[src/rtl/nn_seq_pkg.sv]
// Shared types and reset constants for the layer sequencer.
//   seq_state_t   : sequencer FSM encoding
//   SEQ_RST_STATE : state entered on reset
package nn_seq_pkg;

    typedef enum logic [2:0] {
        IDLE     = 3'd0,
        LAUNCH   = 3'd1,
        WAIT     = 3'd2,
        LYR_DONE = 3'd3,
        FINISH   = 3'd4,
        ERROR    = 3'd5
    } seq_state_t;

    localparam seq_state_t SEQ_RST_STATE = IDLE;

endpackage

[src/rtl/done_collector.sv]
// Sticky per-unit completion flags for one layer.
//   clk, rst   : clock, asynchronous active-high reset
//   clear      : synchronously clears all flags (takes priority)
//   sample_en  : enables capture of done_in into the flags
//   done_in    : per-unit done, pulse or level
//   all_set_c  : every unit is flagged or asserting done this cycle
module done_collector #(
    parameter int unsigned NUM_UNITS = 4
) (
    input  logic                 clk,
    input  logic                 rst,
    input  logic                 clear,
    input  logic                 sample_en,
    input  logic [NUM_UNITS-1:0] done_in,
    output logic                 all_set_c
);

    logic [NUM_UNITS-1:0] sticky;

    // Flags accumulate until explicitly cleared
    always_ff @(posedge clk or posedge rst) begin
        if (rst) begin
            sticky <= '0;
        end else if (clear) begin
            sticky <= '0;
        end else if (sample_en) begin
            sticky <= sticky | done_in;
        end
    end

    // Same-cycle dones count so the last arrival completes without a bubble
    assign all_set_c = &(sticky | done_in);

endmodule

[src/rtl/layer_sequencer.sv]
// Sequences the neuron-unit bank through a multi-layer forward pass.
//   CLOCK, reset : clock, asynchronous active-high reset
//   start        : begin a pass (honoured only in IDLE or ERROR)
//   unit_done    : per-unit completion, pulse or level
//   unit_start   : one-cycle launch pulse to every unit
//   layer_idx    : current layer index
//   layer_done   : one-cycle pulse per completed layer
//   net_done     : one-cycle pulse after the last layer
//   busy         : high outside IDLE and ERROR
//   timeout_err  : a layer exceeded its cycle budget
module layer_sequencer
    import nn_seq_pkg::*;
#(
    parameter int unsigned NUM_UNITS      = 4,
    parameter int unsigned NUM_LAYERS     = 3,
    parameter int unsigned TIMEOUT_CYCLES = 1024,
    parameter int unsigned LAYER_W        = (NUM_LAYERS > 1) ? $clog2(NUM_LAYERS) : 1,
    parameter int unsigned TO_W           = $clog2(TIMEOUT_CYCLES + 1)
) (
    input  logic                 CLOCK,
    input  logic                 reset,
    input  logic                 start,
    input  logic [NUM_UNITS-1:0] unit_done,
    output logic [NUM_UNITS-1:0] unit_start,
    output logic [LAYER_W-1:0]   layer_idx,
    output logic                 layer_done,
    output logic                 net_done,
    output logic                 busy,
    output logic                 timeout_err
);

    localparam logic [LAYER_W-1:0] LAST_LAYER = LAYER_W'(NUM_LAYERS - 1);
    localparam logic [TO_W-1:0]    TO_LIMIT   = TO_W'(TIMEOUT_CYCLES - 1);

    seq_state_t           state;
    seq_state_t           state_nxt;
    logic [LAYER_W-1:0]   idx_nxt;
    logic [TO_W-1:0]      cnt;
    logic [TO_W-1:0]      cnt_nxt;
    logic                 flags_clear;
    logic                 flags_sample;
    logic                 all_done_c;

    done_collector #(
        .NUM_UNITS (NUM_UNITS)
    ) u_done_collector (
        .clk       (CLOCK),
        .rst       (reset),
        .clear     (flags_clear),
        .sample_en (flags_sample),
        .done_in   (unit_done),
        .all_set_c (all_done_c)
    );

    // State, counters and outputs; outputs are decoded from the next state
    // so each one is a flop aligned with the state it reflects
    always_ff @(posedge CLOCK or posedge reset) begin
        if (reset) begin
            state       <= SEQ_RST_STATE;
            layer_idx   <= '0;
            cnt         <= '0;
            unit_start  <= '0;
            layer_done  <= 1'b0;
            net_done    <= 1'b0;
            busy        <= 1'b0;
            timeout_err <= 1'b0;
        end else begin
            state       <= state_nxt;
            layer_idx   <= idx_nxt;
            cnt         <= cnt_nxt;
            unit_start  <= {NUM_UNITS{state_nxt == LAUNCH}};
            layer_done  <= (state_nxt == LYR_DONE);
            net_done    <= (state_nxt == FINISH);
            busy        <= !((state_nxt == IDLE) || (state_nxt == ERROR));
            timeout_err <= (state_nxt == ERROR);
        end
    end

    // Next-state, layer and timeout counter logic
    always_comb begin
        state_nxt    = state;
        idx_nxt      = layer_idx;
        cnt_nxt      = cnt;
        flags_clear  = 1'b0;
        flags_sample = 1'b0;

        case (state)
            IDLE: begin
                if (start) begin
                    state_nxt = LAUNCH;
                    idx_nxt   = '0;
                end
            end

            // Stale level dones from the previous layer are wiped here
            LAUNCH: begin
                flags_clear = 1'b1;
                cnt_nxt     = '0;
                state_nxt   = WAIT;
            end

            // Completion is tested before the timeout so it wins a tie
            WAIT: begin
                flags_sample = 1'b1;
                cnt_nxt      = cnt + TO_W'(1);
                if (all_done_c) begin
                    state_nxt = LYR_DONE;
                end else if (cnt == TO_LIMIT) begin
                    state_nxt = ERROR;
                end
            end

            LYR_DONE: begin
                if (layer_idx == LAST_LAYER) begin
                    state_nxt = FINISH;
                end else begin
                    idx_nxt   = layer_idx + LAYER_W'(1);
                    state_nxt = LAUNCH;
                end
            end

            FINISH: begin
                state_nxt = IDLE;
            end

            ERROR: begin
                if (start) begin
                    state_nxt = LAUNCH;
                    idx_nxt   = '0;
                end
            end

            default: begin
                state_nxt = IDLE;
            end
        endcase
    end

endmodule

[config.mk]
export PLATFORM = asap7
export DESIGN_NAME = layer_sequencer
export DESIGN_NICKNAME = d
export VERILOG_FILES = /design/src/rtl/nn_seq_pkg.sv /design/src/rtl/done_collector.sv /design/src/rtl/layer_sequencer.sv
export SDC_FILE = /design/constraint.sdc
export NUM_CORES = 1
export LEC_CHECK = 0
export BUFFER_PORTS_ARGS = -buffer_cell BUFx2_ASAP7_75t_R
export CAP_MARGIN = 15
export CORE_MARGIN = 1
export CORE_UTILIZATION = 50
export CORNER = WC
export CTS_CLUSTER_SIZE = 28
export DETAILED_ROUTE_END_ITERATION = 7
export PLACE_DENSITY = 0.74
export SYNTH_ARGS = -nofsm -noshare
export SYNTH_HDL_FRONTEND = slang
export SYNTH_HIERARCHICAL = 1
export SYNTH_MINIMUM_KEEP_SIZE = 0
export SYNTH_SLANG_ARGS = --single-unit
[constraint.sdc]
# times in ps, capacitances in fF
create_clock -name CLOCK -period 450 [get_ports CLOCK]
set_input_delay 0 -clock CLOCK [delete_from_list [all_inputs] [get_ports CLOCK]]
set_output_delay 0 -clock CLOCK [all_outputs]
set_load 5 [all_outputs]
==> impl_metrics.py, run 1 <==
metrics = {
    "synthesis": {
        "synth_area_per_cell_um2": 0.137,
        "synth_cell_types": 28,
        "synth-main-ff-cell": "DFFASRHQNx1",
        "yosys.area.top_type": "DFFASRHQNx1",
        "ys_seq_area_share_pct": 48.3,
        "synthArstFlopShare_pct": 100,
        "yosys_warnings": 33,
        "ys_ff_latch": 25,
        "synth_top_area_share_pct": 48.3,
        "synthesis.area_um2": 19.6,
        "ys_top_cells_by_area": "DFFASRHQNx1 (48%), AO21x1 (6.2%), INVx1 (6.0%)",
        "syn_inst": 143,
    },
    "floorplan": {
        "die_w_um": 8.27,
        "dieHeight_um": 8.27,
        "dieArea_um2": 68.3,
        "rows": 22,
        "ioPinCount": 17,
        "core_um2": 36.9,
        "start_util_pct": 53.2,
    },
    "min_path": {
        "hp-class": "input port to register",
        "hold_depth": 5,
        "hold_start": "unit_done[0]",
        "min_to": "u_done_collector/sticky[0]",
    },
    "clock_tree": {
        "tritoncts": "built",
        "htreeDepth": 1,
        "clk_pin_slew_worst_paths_ps": 68,
        "cts-root-buf": "BUFx2",
        "clock-sinks": 25,
        "clk_latency_ps": 76,
        "clockBufferDepth": 2,
        "cts-buffers-inserted": 3,
        "cts_resized": 0,
    },
    "sta": {
        "slew_headroom_pct": 14.4,
        "min_period_ps": 441,
        "fmax_mhz": 2270,
        "setup_violations": 0,
        "fin_crit_sh_pct": 98.0,
        "final_max_slew_viol_count": 0,
        "worst_slew_pin_slew_ps": 274,
        "finalHoldViolCount": 0,
        "finalWorstSetupSlack_ps": 9.20,
        "rsz0062_at_grt": "no",
        "finalClockSkew_ps": 11.9,
    },
    "final_layout": {
        "seq_area_um2": 9.48,
        "layout.cells.non_filler": 257,
        "fin_nets": 221,
        "multi_input_area_um2": 8.54,
        "final_layout_size_suffix_gt1_share_pct": 33.8,
        "diodes": 0,
        "layout_commonest_cell": "BUFx2",
        "utilization_pct": 69.1,
        "fillers": 202,
        "area.growth.synth_to_final_pct": 29.8,
        "mostFrequentLayoutCells": "BUFx2 (50), INVx1 (27), DFFASRHQNx1 (25), TIEHIx1 (25), AO21x1 (14)",
    },
    "worst_setup_path": {
        "timing.critical_path.cells": "OR5x2 -> OR5x2 -> OR3x1 -> NAND2x2 -> AND2x4",
        "r2r_start": "cnt[3]",
        "crit_top_cell": "OR5x2",
        "crit_fanout": 3,
        "crit_type": "register to register",
        "reg2reg_depth": 5,
        "max_stage_delay_ps": 106,
        "cp-end-kind": "register",
        "regToRegEndpoint": "timeout_err",
        "cp.arrival_ps": 486,
        "ff2ff_setup_slack_ps": 9,
        "cp-start-kind": "register",
        "slowest_stage": "DFFASRHQNx1",
        "required_ps": 495,
    },
    "pwr": {
        "clkPwrFrac_pct": 12.5,
        "power.share.combinational_pct": 55.1,
        "p_per_area_mw_per_mm2": 8700,
        "p_int_uw": 126,
        "pwr-share-seq_pct": 32.5,
        "sw_frac_of_total_pct": 43.0,
        "peakVddDrop_mv": 3.14,
        "power.leakage_nw": 244,
        "p_sw_uw": 95.4,
    },
    "drt": {
        "via_count": 1501,
        "dr_wl_m3_um": 180,
        "routed_wl_um": 347,
        "avgViaCountPerCell": 5.84,
        "wl_m4_um": 27,
        "top_layer": "M5",
        "antenna_left": 0,
        "route.detailed.drc": 0,
        "wl_m2_um": 127,
        "post_drt_wl_per_cell_um": 1.35,
        "initialDrtViolationCount": 42,
        "first_pass_iters": 2,
    },
    "placed_design": {
        "numPortBuffers": 16,
        "gp_congestion": 0.478,
        "place_ws_ps": 22.8,
        "dp_cells": 237,
        "dp_hpwl_um": 269,
    },
    "global_route": {
        "grt_max_degree": 22,
        "grt-ovfl-total": 0,
        "grt_pass1_wl_um": 581,
        "gr-usage-all-layers_pct": 6.59,
        "grt_pass1_vias": 1387,
    },
    "job": {
        "drv_cap": 0,
    },
    "status": {
        "status": "finished clean",
    },
}
[how the worst max path moves through the flow]
stage	startpoint	end	slack (ps)
2_1_floorplan	cnt[4]	timeout_err	-8
3_3_place_gp	cnt[2]	timeout_err	30
3_5_place_dp	cnt[2]	timeout_err	23
4_1_cts	cnt[3]	timeout_err	12
5_1_grt	cnt[3]	timeout_err	1
6_report	cnt[3]	timeout_err	9
[logic make-up (layout without fill, tap and decap cells)]
logic type	Yosys count	in the layout	synth area share, %
flip-flops	25	25	48.3
other	2	25	0.445
buffers and inverters	32	79	7.80
AO/OA/AOI/OAI	33	33	18.0
AND/OR/NAND/NOR	51	51	25.5
[flip-flops by register name, summed over array words and instances (netlist names)]
register / cells
layer_idx: 2
cnt: 11
state: 3
timeout_err: 1
u_done_collector/sticky: 4
unit_start: 1
net_done: 1
layer_done: 1
busy: 1
[worst max-delay path: cells and delay by family (launching register included)]
kind | cells | cell delay, ps
AND/OR/NAND/NOR | 5 | 304
flip-flops | 1 | 106
[routing by layer]
metal,vias up,global-route usage (%)
M2,833,14.5
M3,64,13.6
M1,592,-
M5,0,2.38
M4,12,1.60
M6,0,0
M7,-,0
[power by group through the flow]
stage	Sequential [mW]	Clock [mW]	Combinational, mW
finish	0.0720	0.0276	0.122
CTS	0.0722	0.0280	0.121
global route	0.0731	0.0291	0.128
detailed placement	0.0736	0	0.119
global placement	0.0730	0	0.117
floorplan	0.0768	0	0.0905
[cells in the mapped netlist (4+ instances only)]
cell type / count
INVx1: 27
DFFASRHQNx1: 25
AO21x1: 14
OR3x1: 13
NAND2x1: 8
AND2x2: 5
AND3x1: 5
AOI21x1: 5
OAI21x1: 5
AND4x1: 4
BUFx2: 4
NOR2x1: 4
[metrics by stage]
stage | setup TNS [ps] | power [mW] | hold slack (ps) | instance area [um^2]
4_1_cts | 0 | 0.221 | 0.227 | 25.3
3_5_place_dp | 0 | 0.192 | 17.9 | 23.9
3_3_place_gp | 0 | 0.190 | 16.2 | 23.9
6_report | 0 | 0.222 | 0.761 | 25.5
2_1_floorplan | -7.71 | 0.167 | -15.4 | 20.6
5_1_grt | 0 | 0.230 | 0.967 | 25.5
[final cells by class]
class,count,share of cell area (%)
clock buffer,4,1.66
inverter,28,4.86
multi-input combinational,84,33.5
sequential,25,37.2
tap,44,5.03
tie,25,4.29
timing repair buffer,47,13.4
[timing repair]
| action | in CTS | in global routing |
|---|---|---|
| endpoints found under the setup margin | 0 | 1 |
| endpoints found under the hold margin | 30 | 1 |
| hold buffers | 14 | 1 |
| setup buffers | 0 | 1 |
(Power assumes the default switching activity.)
==> inputs of run 2 (changes only) <==
--- a/config.mk
+++ b/config.mk
@@ -5,6 +5,7 @@
 export SDC_FILE = /design/constraint.sdc
 export NUM_CORES = 1
 export LEC_CHECK = 0
+export ABC_AREA = 1
 export BUFFER_PORTS_ARGS = -buffer_cell BUFx2_ASAP7_75t_R
 export CAP_MARGIN = 15
 export CORE_MARGIN = 1
@@ -12,7 +13,7 @@
 export CORNER = WC
 export CTS_CLUSTER_SIZE = 28
 export DETAILED_ROUTE_END_ITERATION = 7
-export PLACE_DENSITY = 0.74
+export PLACE_DENSITY = 0.73
 export SYNTH_ARGS = -nofsm -noshare
 export SYNTH_HDL_FRONTEND = slang
 export SYNTH_HIERARCHICAL = 1
==> run 2 against run 1 <==
  * Hold slack improved by 19 ps
  * Cell area up 8.1%
  * Clock power fell by 20%
  * Combinational power is 22% higher
  * Synthesized area rose by 18%
  * Via count is 0.60% higher
  * Non-clock buffer count decreased by 13
  * Fmax increased by 2.1%
  * Final cell count up 7.4%
  * Clock skew fell by 3.2 ps
  * Global-route usage shrank 0.29 points
  * Highest routed layer unchanged
==> impl_metrics.py, run 2 <==
metrics = {
    "drt": {
        "route.detailed.drc": 0,
        "routed_wl_um": 369,
        "antenna_left": 0,
        "wl_m2_um": 129,
        "initialDrtViolationCount": 32,
        "dr_wl_m3_um": 194,
        "wl_m4_um": 26,
        "avgViaCountPerCell": 5.47,
        "post_drt_wl_per_cell_um": 1.34,
        "first_pass_iters": 4,
        "via_count": 1510,
    },
    "placed_design": {
        "place_area_um2": 26.3,
        "numPortBuffers": 16,
        "gp_congestion": 0.498,
        "dp_hpwl_um": 301,
    },
    "final_layout": {
        "final_cell_area_um2": 27.5,
        "utilization_pct": 63.0,
        "fin_nets": 236,
        "final_layout_size_suffix_gt1_share_pct": 28.9,
        "largest_reg_flops": 11,
        "regMostFlops": "cnt",
        "mostFrequentLayoutCells": "BUFx2 (38), NAND2x1 (30), INVx1 (29), DFFASRHQNx1 (25), TIEHIx1 (25)",
        "area.growth.synth_to_final_pct": 18.7,
        "layout_commonest_cell": "BUFx2",
        "diodes": 0,
        "reg_top3": "cnt: 11 flops, u_done_collector/sticky: 4 flops, state: 3 flops",
        "fillers": 225,
    },
    "clock_tree": {
        "clock-sinks": 25,
        "cts-buffers-inserted": 3,
        "clockBufferDepth": 2,
        "tritoncts": "built",
        "cts_resized": 0,
        "clk_latency_ps": 74,
        "clk_pin_slew_worst_paths_ps": 65,
        "cts_setup_buffers": 0,
        "cts-root-buf": "BUFx2",
        "htreeDepth": 1,
    },
    "floorplan": {
        "core_um2": 43.7,
        "die_w_um": 8.81,
        "rows": 24,
        "ioPinCount": 17,
        "dieArea_um2": 77.7,
        "dieHeight_um": 8.81,
        "start_util_pct": 53.1,
    },
    "sta": {
        "slew_headroom_pct": 56.8,
        "worst_slew_pin_slew_ps": 138,
        "finalClockSkew_ps": 8.74,
        "finalHoldViolCount": 0,
        "final_max_slew_viol_count": 0,
        "rsz0062_at_grt": "no",
        "setup_violations": 0,
        "tns_ps": 0,
        "min_period_ps": 432,
        "fmax_mhz": 2320,
        "fin_crit_sh_pct": 96.0,
    },
    "worst_setup_path": {
        "ff2ff_setup_slack_ps": 18,
        "reg2reg_depth": 7,
        "crit_fanout": 14,
        "cp.arrival_ps": 476,
        "r2r_start": "state[1]",
        "required_ps": 495,
        "crit_type": "register to register",
        "cp-end-kind": "register",
        "regToRegEndpoint": "busy",
        "cp-start-kind": "register",
    },
    "synthesis": {
        "ys_seq_area_share_pct": 40.8,
        "yosys_warnings": 33,
        "ys_top_cells_by_area": "DFFASRHQNx1 (41%), NAND2x1 (11%), NOR2x2 (6.3%)",
        "yosys.area.top_type": "DFFASRHQNx1",
        "yosysMostFrequentCell": "NAND2x1",
        "ys_ff_latch": 25,
        "synth-main-ff-cell": "DFFASRHQNx1",
        "synthArstFlopShare_pct": 100,
        "synthesis.area_um2": 23.2,
        "synth_top_area_share_pct": 40.8,
        "synth_cell_types": 27,
        "synth_common_cells": "NAND2x1 (30), INVx1 (29), DFFASRHQNx1 (25)",
        "syn_inst": 177,
        "synth_area_per_cell_um2": 0.131,
    },
    "min_path": {
        "hp-class": "input port to register",
        "min_to": "state[2]",
        "hold_start": "start",
        "hold_depth": 6,
    },
    "pwr": {
        "power.share.combinational_pct": 61.9,
        "sw_frac_of_total_pct": 51.7,
        "power_uw": 241,
        "power.leakage_nw": 247,
        "clkPwrFrac_pct": 9.2,
        "p_per_area_mw_per_mm2": 8740,
        "pwr-share-seq_pct": 28.9,
        "peakVddDrop_mv": 1.95,
        "p_sw_uw": 124,
        "p_int_uw": 116,
    },
    "global_route": {
        "grt-ovfl-total": 0,
        "grt_pass1_wl_um": 634,
        "gr-usage-all-layers_pct": 6.30,
        "grt_max_degree": 15,
        "grt_pass1_vias": 1482,
    },
    "job": {
        "drv_cap": 0,
    },
    "status": {
        "status": "finished clean",
    },
}
## run 2: changes by cell type after synthesis, moves of 4 or more
cell	change
AND4x1	-4
AO21x1	-5
AO32x1	+5
BUFx2	+4
INVx2	+5
NAND2x1	+22
NOR2x1	+12
NOR2x2	+9
OAI21x1	+5
OR3x1	-12
## run 2: how the worst max path moves through the flow
stage                         from      endpoint  slack [ps]  depth (start not counted)
final                     state[1]          busy          18                          7
after global routing      state[1]          busy           3                          7
after CTS                 state[2]          busy          21                          7
after detailed placement  state[2]          busy          32                          7
after global placement    state[2]          busy          36                          7
after floorplan           state[0]  layer_idx[0]          38                          9
## run 2: kinds of logic (layout without fill, tap and decap cells)
group | Yosys count | in the layout | share of synthesized area (%)
and+or+nand+nor | 69 | 69 | 31.3
buffers and inverters | 46 | 74 | 11.0
AOI/OAI and AO/OA | 35 | 35 | 16.5
DFF | 25 | 25 | 40.8
other | 2 | 25 | 0.377
## run 2: per-stage QoR
| stage | hold slack, ps | worst slack, ps | instances |
|---|---|---|---|
| floorplan | -15.4 | 38.2 | 200 |
| finish | 19.4 | 18.2 | 276 |
| global placement | 16.6 | 35.5 | 259 |
| global route | 17.0 | 2.61 | 276 |
| detailed placement | 18.2 | 31.9 | 259 |
| CTS | 16.4 | 20.6 | 276 |
## run 2: what timing repair did
action | in CTS | in global routing
hold buffers | 13 | 0
endpoints found under the hold margin | 21 | 0
setup endpoints to repair | 0 | 0
## run 2: final cells by class
class / count / area, um^2 / area share [%]
Clock buffer: 4 / 0.292 / 1.06
Inverter: 36 / 1.71 / 6.19
Multi-Input combinational cell: 104 / 11.1 / 40.3
Sequential cell: 25 / 9.48 / 34.4
Tap cell: 48 / 1.40 / 5.08
Tie cell: 25 / 1.09 / 3.97
Timing Repair Buffer: 34 / 2.48 / 9.00
## run 2: worst max-delay path, cell delays in order (launching register included)
cell and delay (ps):
DFFASRHQNx1 120, INVx1 47, AND3x4 70, NOR2x2 27, BUFx2 43, AOI21x1 35
NOR2x2 33, AOI21x1 21
## run 2: power groups by stage
stage / registers (mW) / clock network [mW] / logic (mW)
after floorplan: 0.0699 / 0 / 0.133
after global placement: 0.0705 / 0 / 0.146
after detailed placement: 0.0711 / 0 / 0.148
after CTS: 0.0697 / 0.0229 / 0.150
after global routing: 0.0707 / 0.0243 / 0.156
final: 0.0697 / 0.0221 / 0.149
## run 2: metal layers
layer,GRT usage [%],vias up,part of all wire (%)
M3,13.6,65,53
M7,0,-,0
M5,2.78,0,5.1
M2,12.8,816,35
M1,-,613,-
M4,1.33,16,7.0
M6,0,0,0
==> inputs of run 3 (changes only) <==
--- a/config.mk
+++ b/config.mk
@@ -9,11 +9,11 @@
 export BUFFER_PORTS_ARGS = -buffer_cell BUFx2_ASAP7_75t_R
 export CAP_MARGIN = 15
 export CORE_MARGIN = 1
-export CORE_UTILIZATION = 50
+export CORE_UTILIZATION = 53
 export CORNER = WC
 export CTS_CLUSTER_SIZE = 28
 export DETAILED_ROUTE_END_ITERATION = 7
-export PLACE_DENSITY = 0.73
+export PLACE_DENSITY = 0.77
 export SYNTH_ARGS = -nofsm -noshare
 export SYNTH_HDL_FRONTEND = slang
 export SYNTH_HIERARCHICAL = 1
==> run 3 against run 2 <==
  * Register-to-register slack better by 5 ps
  * Largest power group unchanged
  * Clock skew up 0.080 ps
  * Largest cell class unchanged
  * Final cell count did not move
  * Global-route usage up 0.12 points
  * Setup slack improved by 5.5 ps
  * Die area is 4.4% lower
  * Sequential power is essentially flat
  * Via count shrank 0.60%
==> impl_metrics.py, run 3 (synthesis results as in run 2) <==
metrics = {
    "drt": {
        "avgViaCountPerCell": 5.44,
        "post_drt_wl_per_cell_um": 1.27,
        "initialDrtViolationCount": 7,
        "via_count": 1501,
        "antenna_left": 0,
        "routed_wl_um": 351,
        "first_pass_iters": 2,
        "route.detailed.drc": 0,
    },
    "final_layout": {
        "mostFrequentLayoutCells": "BUFx2 (37), NAND2x1 (30), INVx1 (29), DFFASRHQNx1 (25), TIEHIx1 (25)",
        "layout.cells.non_filler": 276,
        "final_cell_area_um2": 27.7,
        "fin_nets": 236,
        "layout_commonest_cell": "BUFx2",
        "final_layout_size_suffix_gt1_share_pct": 28.9,
        "reg_top3": "cnt: 11 flops, u_done_collector/sticky: 4 flops, state: 3 flops",
        "diodes": 0,
        "largest_reg_flops": 11,
        "regMostFlops": "cnt",
        "area.growth.synth_to_final_pct": 19.2,
    },
    "sta": {
        "tns_ps": 0,
        "setup_violations": 0,
        "finalClockSkew_ps": 8.82,
        "min_period_ps": 426,
        "slew_headroom_pct": 64.8,
        "worst_slew_pin_slew_ps": 113,
        "rsz0062_at_grt": "no",
        "final_max_slew_viol_count": 0,
        "fmax_mhz": 2350,
        "finalWorstSetupSlack_ps": 23.6,
        "holdWs_ps": 13.1,
        "fin_crit_sh_pct": 94.7,
        "finalHoldViolCount": 0,
    },
    "floorplan": {
        "core_um2": 42.7,
        "dieHeight_um": 8.62,
        "rows": 24,
        "ioPinCount": 17,
        "die_w_um": 8.62,
        "start_util_pct": 54.4,
        "dieArea_um2": 74.3,
    },
    "worst_setup_path": {
        "cp.arrival_ps": 471,
        "required_ps": 495,
        "crit_type": "register to register",
        "crit_fanout": 5,
        "cp-end-kind": "register",
        "cp-start-kind": "register",
    },
    "global_route": {
        "grt.busiest_layer": "M3",
        "gr-usage-all-layers_pct": 6.42,
        "grt_max_degree": 15,
        "m2_usage_pct": 13.3,
        "m4_usage_pct": 1.20,
        "grt-ovfl-total": 0,
        "grt_pass1_vias": 1510,
        "grt_pass1_wl_um": 628,
        "m3_usage_pct": 14.4,
    },
    "clock_tree": {
        "clk_pin_slew_worst_paths_ps": 65,
        "clock-sinks": 25,
        "cts-buffers-inserted": 3,
        "htreeDepth": 1,
        "cts_resized": 0,
        "clk_latency_ps": 74,
        "cts-root-buf": "BUFx2",
        "clockBufferDepth": 2,
        "tritoncts": "built",
    },
    "pwr": {
        "p_per_area_mw_per_mm2": 8900,
        "power.leakage_nw": 250,
        "peakVddDrop_mv": 1.92,
        "p_int_uw": 122,
        "pwr-share-seq_pct": 28.3,
        "p_sw_uw": 124,
        "power.share.combinational_pct": 60.5,
        "sw_frac_of_total_pct": 50.5,
        "clkPwrFrac_pct": 11.2,
    },
    "job": {
        "drv_cap": 0,
    },
    "min_path": {
        "hp-class": "input port to async pin",
    },
    "status": {
        "status": "finished clean",
    },
    "placed_design": {
        "dp_hpwl_um": 287,
        "place_area_um2": 26.3,
        "gp_congestion": 0.502,
        "place_ws_ps": 32.5,
        "numPortBuffers": 16,
        "dp_cells": 259,
    },
}
-- run 3: cell count changes in the layout (fill, tap and decap cells not counted) --
cell    delta
BUFx10     +1
BUFx2      -1
-- run 3: cell type report --
class	instances	area (um^2)
flip-flops and latches	25	9.48
tie cells	25	1.09
fillers	229	15.0
repair buffers	34	2.48
well taps	48	1.40
inverters	36	1.71
clock buffers	4	0.423
multi-input cells	104	11.1
-- run 3: worst max-delay path: stages, from the launching register on --
cell	delay, ps
DFFASRHQNx1	126
NOR2x2	39
NAND2x2	37
NOR2x1	42
AO21x1	44
AOI21x1	54
NOR2x2	33
AOI21x1	22
-- run 3: timing repair --
action                    in CTS  in global routing
hold endpoints to repair      18                  0
setup buffers                  0                  0
hold buffers                  13                  0
-- run 3: power groups by stage --
stage | registers, mW | logic, mW | clock network, mW
4_1_cts | 0.0698 | 0.150 | 0.0283
3_3_place_gp | 0.0706 | 0.146 | 0
6_report | 0.0696 | 0.149 | 0.0276
5_1_grt | 0.0706 | 0.157 | 0.0292
3_5_place_dp | 0.0710 | 0.148 | 0
2_1_floorplan | 0.0699 | 0.133 | 0
-- run 3: final timing paths --
| path | startpoint | endpoint | slack [ps] | depth (start not counted) |
|---|---|---|---|---|
| worst max-delay path | cnt[0] | busy | 24 | 7 |
| worst min-delay path | reset | cnt[1] | 13 | 5 |
| worst max register to register | cnt[0] | busy | 24 | 7 |
| worst min register to register | cnt[10] | cnt[10] | 90 | 1 |
| max in group asynchronous | reset | layer_idx[1] | 311 | 6 |
| min in group CLOCK | unit_done[0] | u_done_collector/sticky[0] | 19 | 6 |
-- run 3: layer usage --
metal  wire length [um]  part of all wire (%)  vias up
M6                    0                     0        0
M3                  195                    56       70
M5                   10                   2.8        0
M4                   24                   6.8       12
M1                    -                     -      613
M2                  121                    34      806
M7                    0                     0        -
-- run 3: metrics by stage --
stage	utilization (%)	power (mW)
6_report	64.8	0.246
3_3_place_gp	61.6	0.216
4_1_cts	64.8	0.248
3_5_place_dp	61.6	0.219
2_1_floorplan	-	0.203
5_1_grt	64.8	0.257
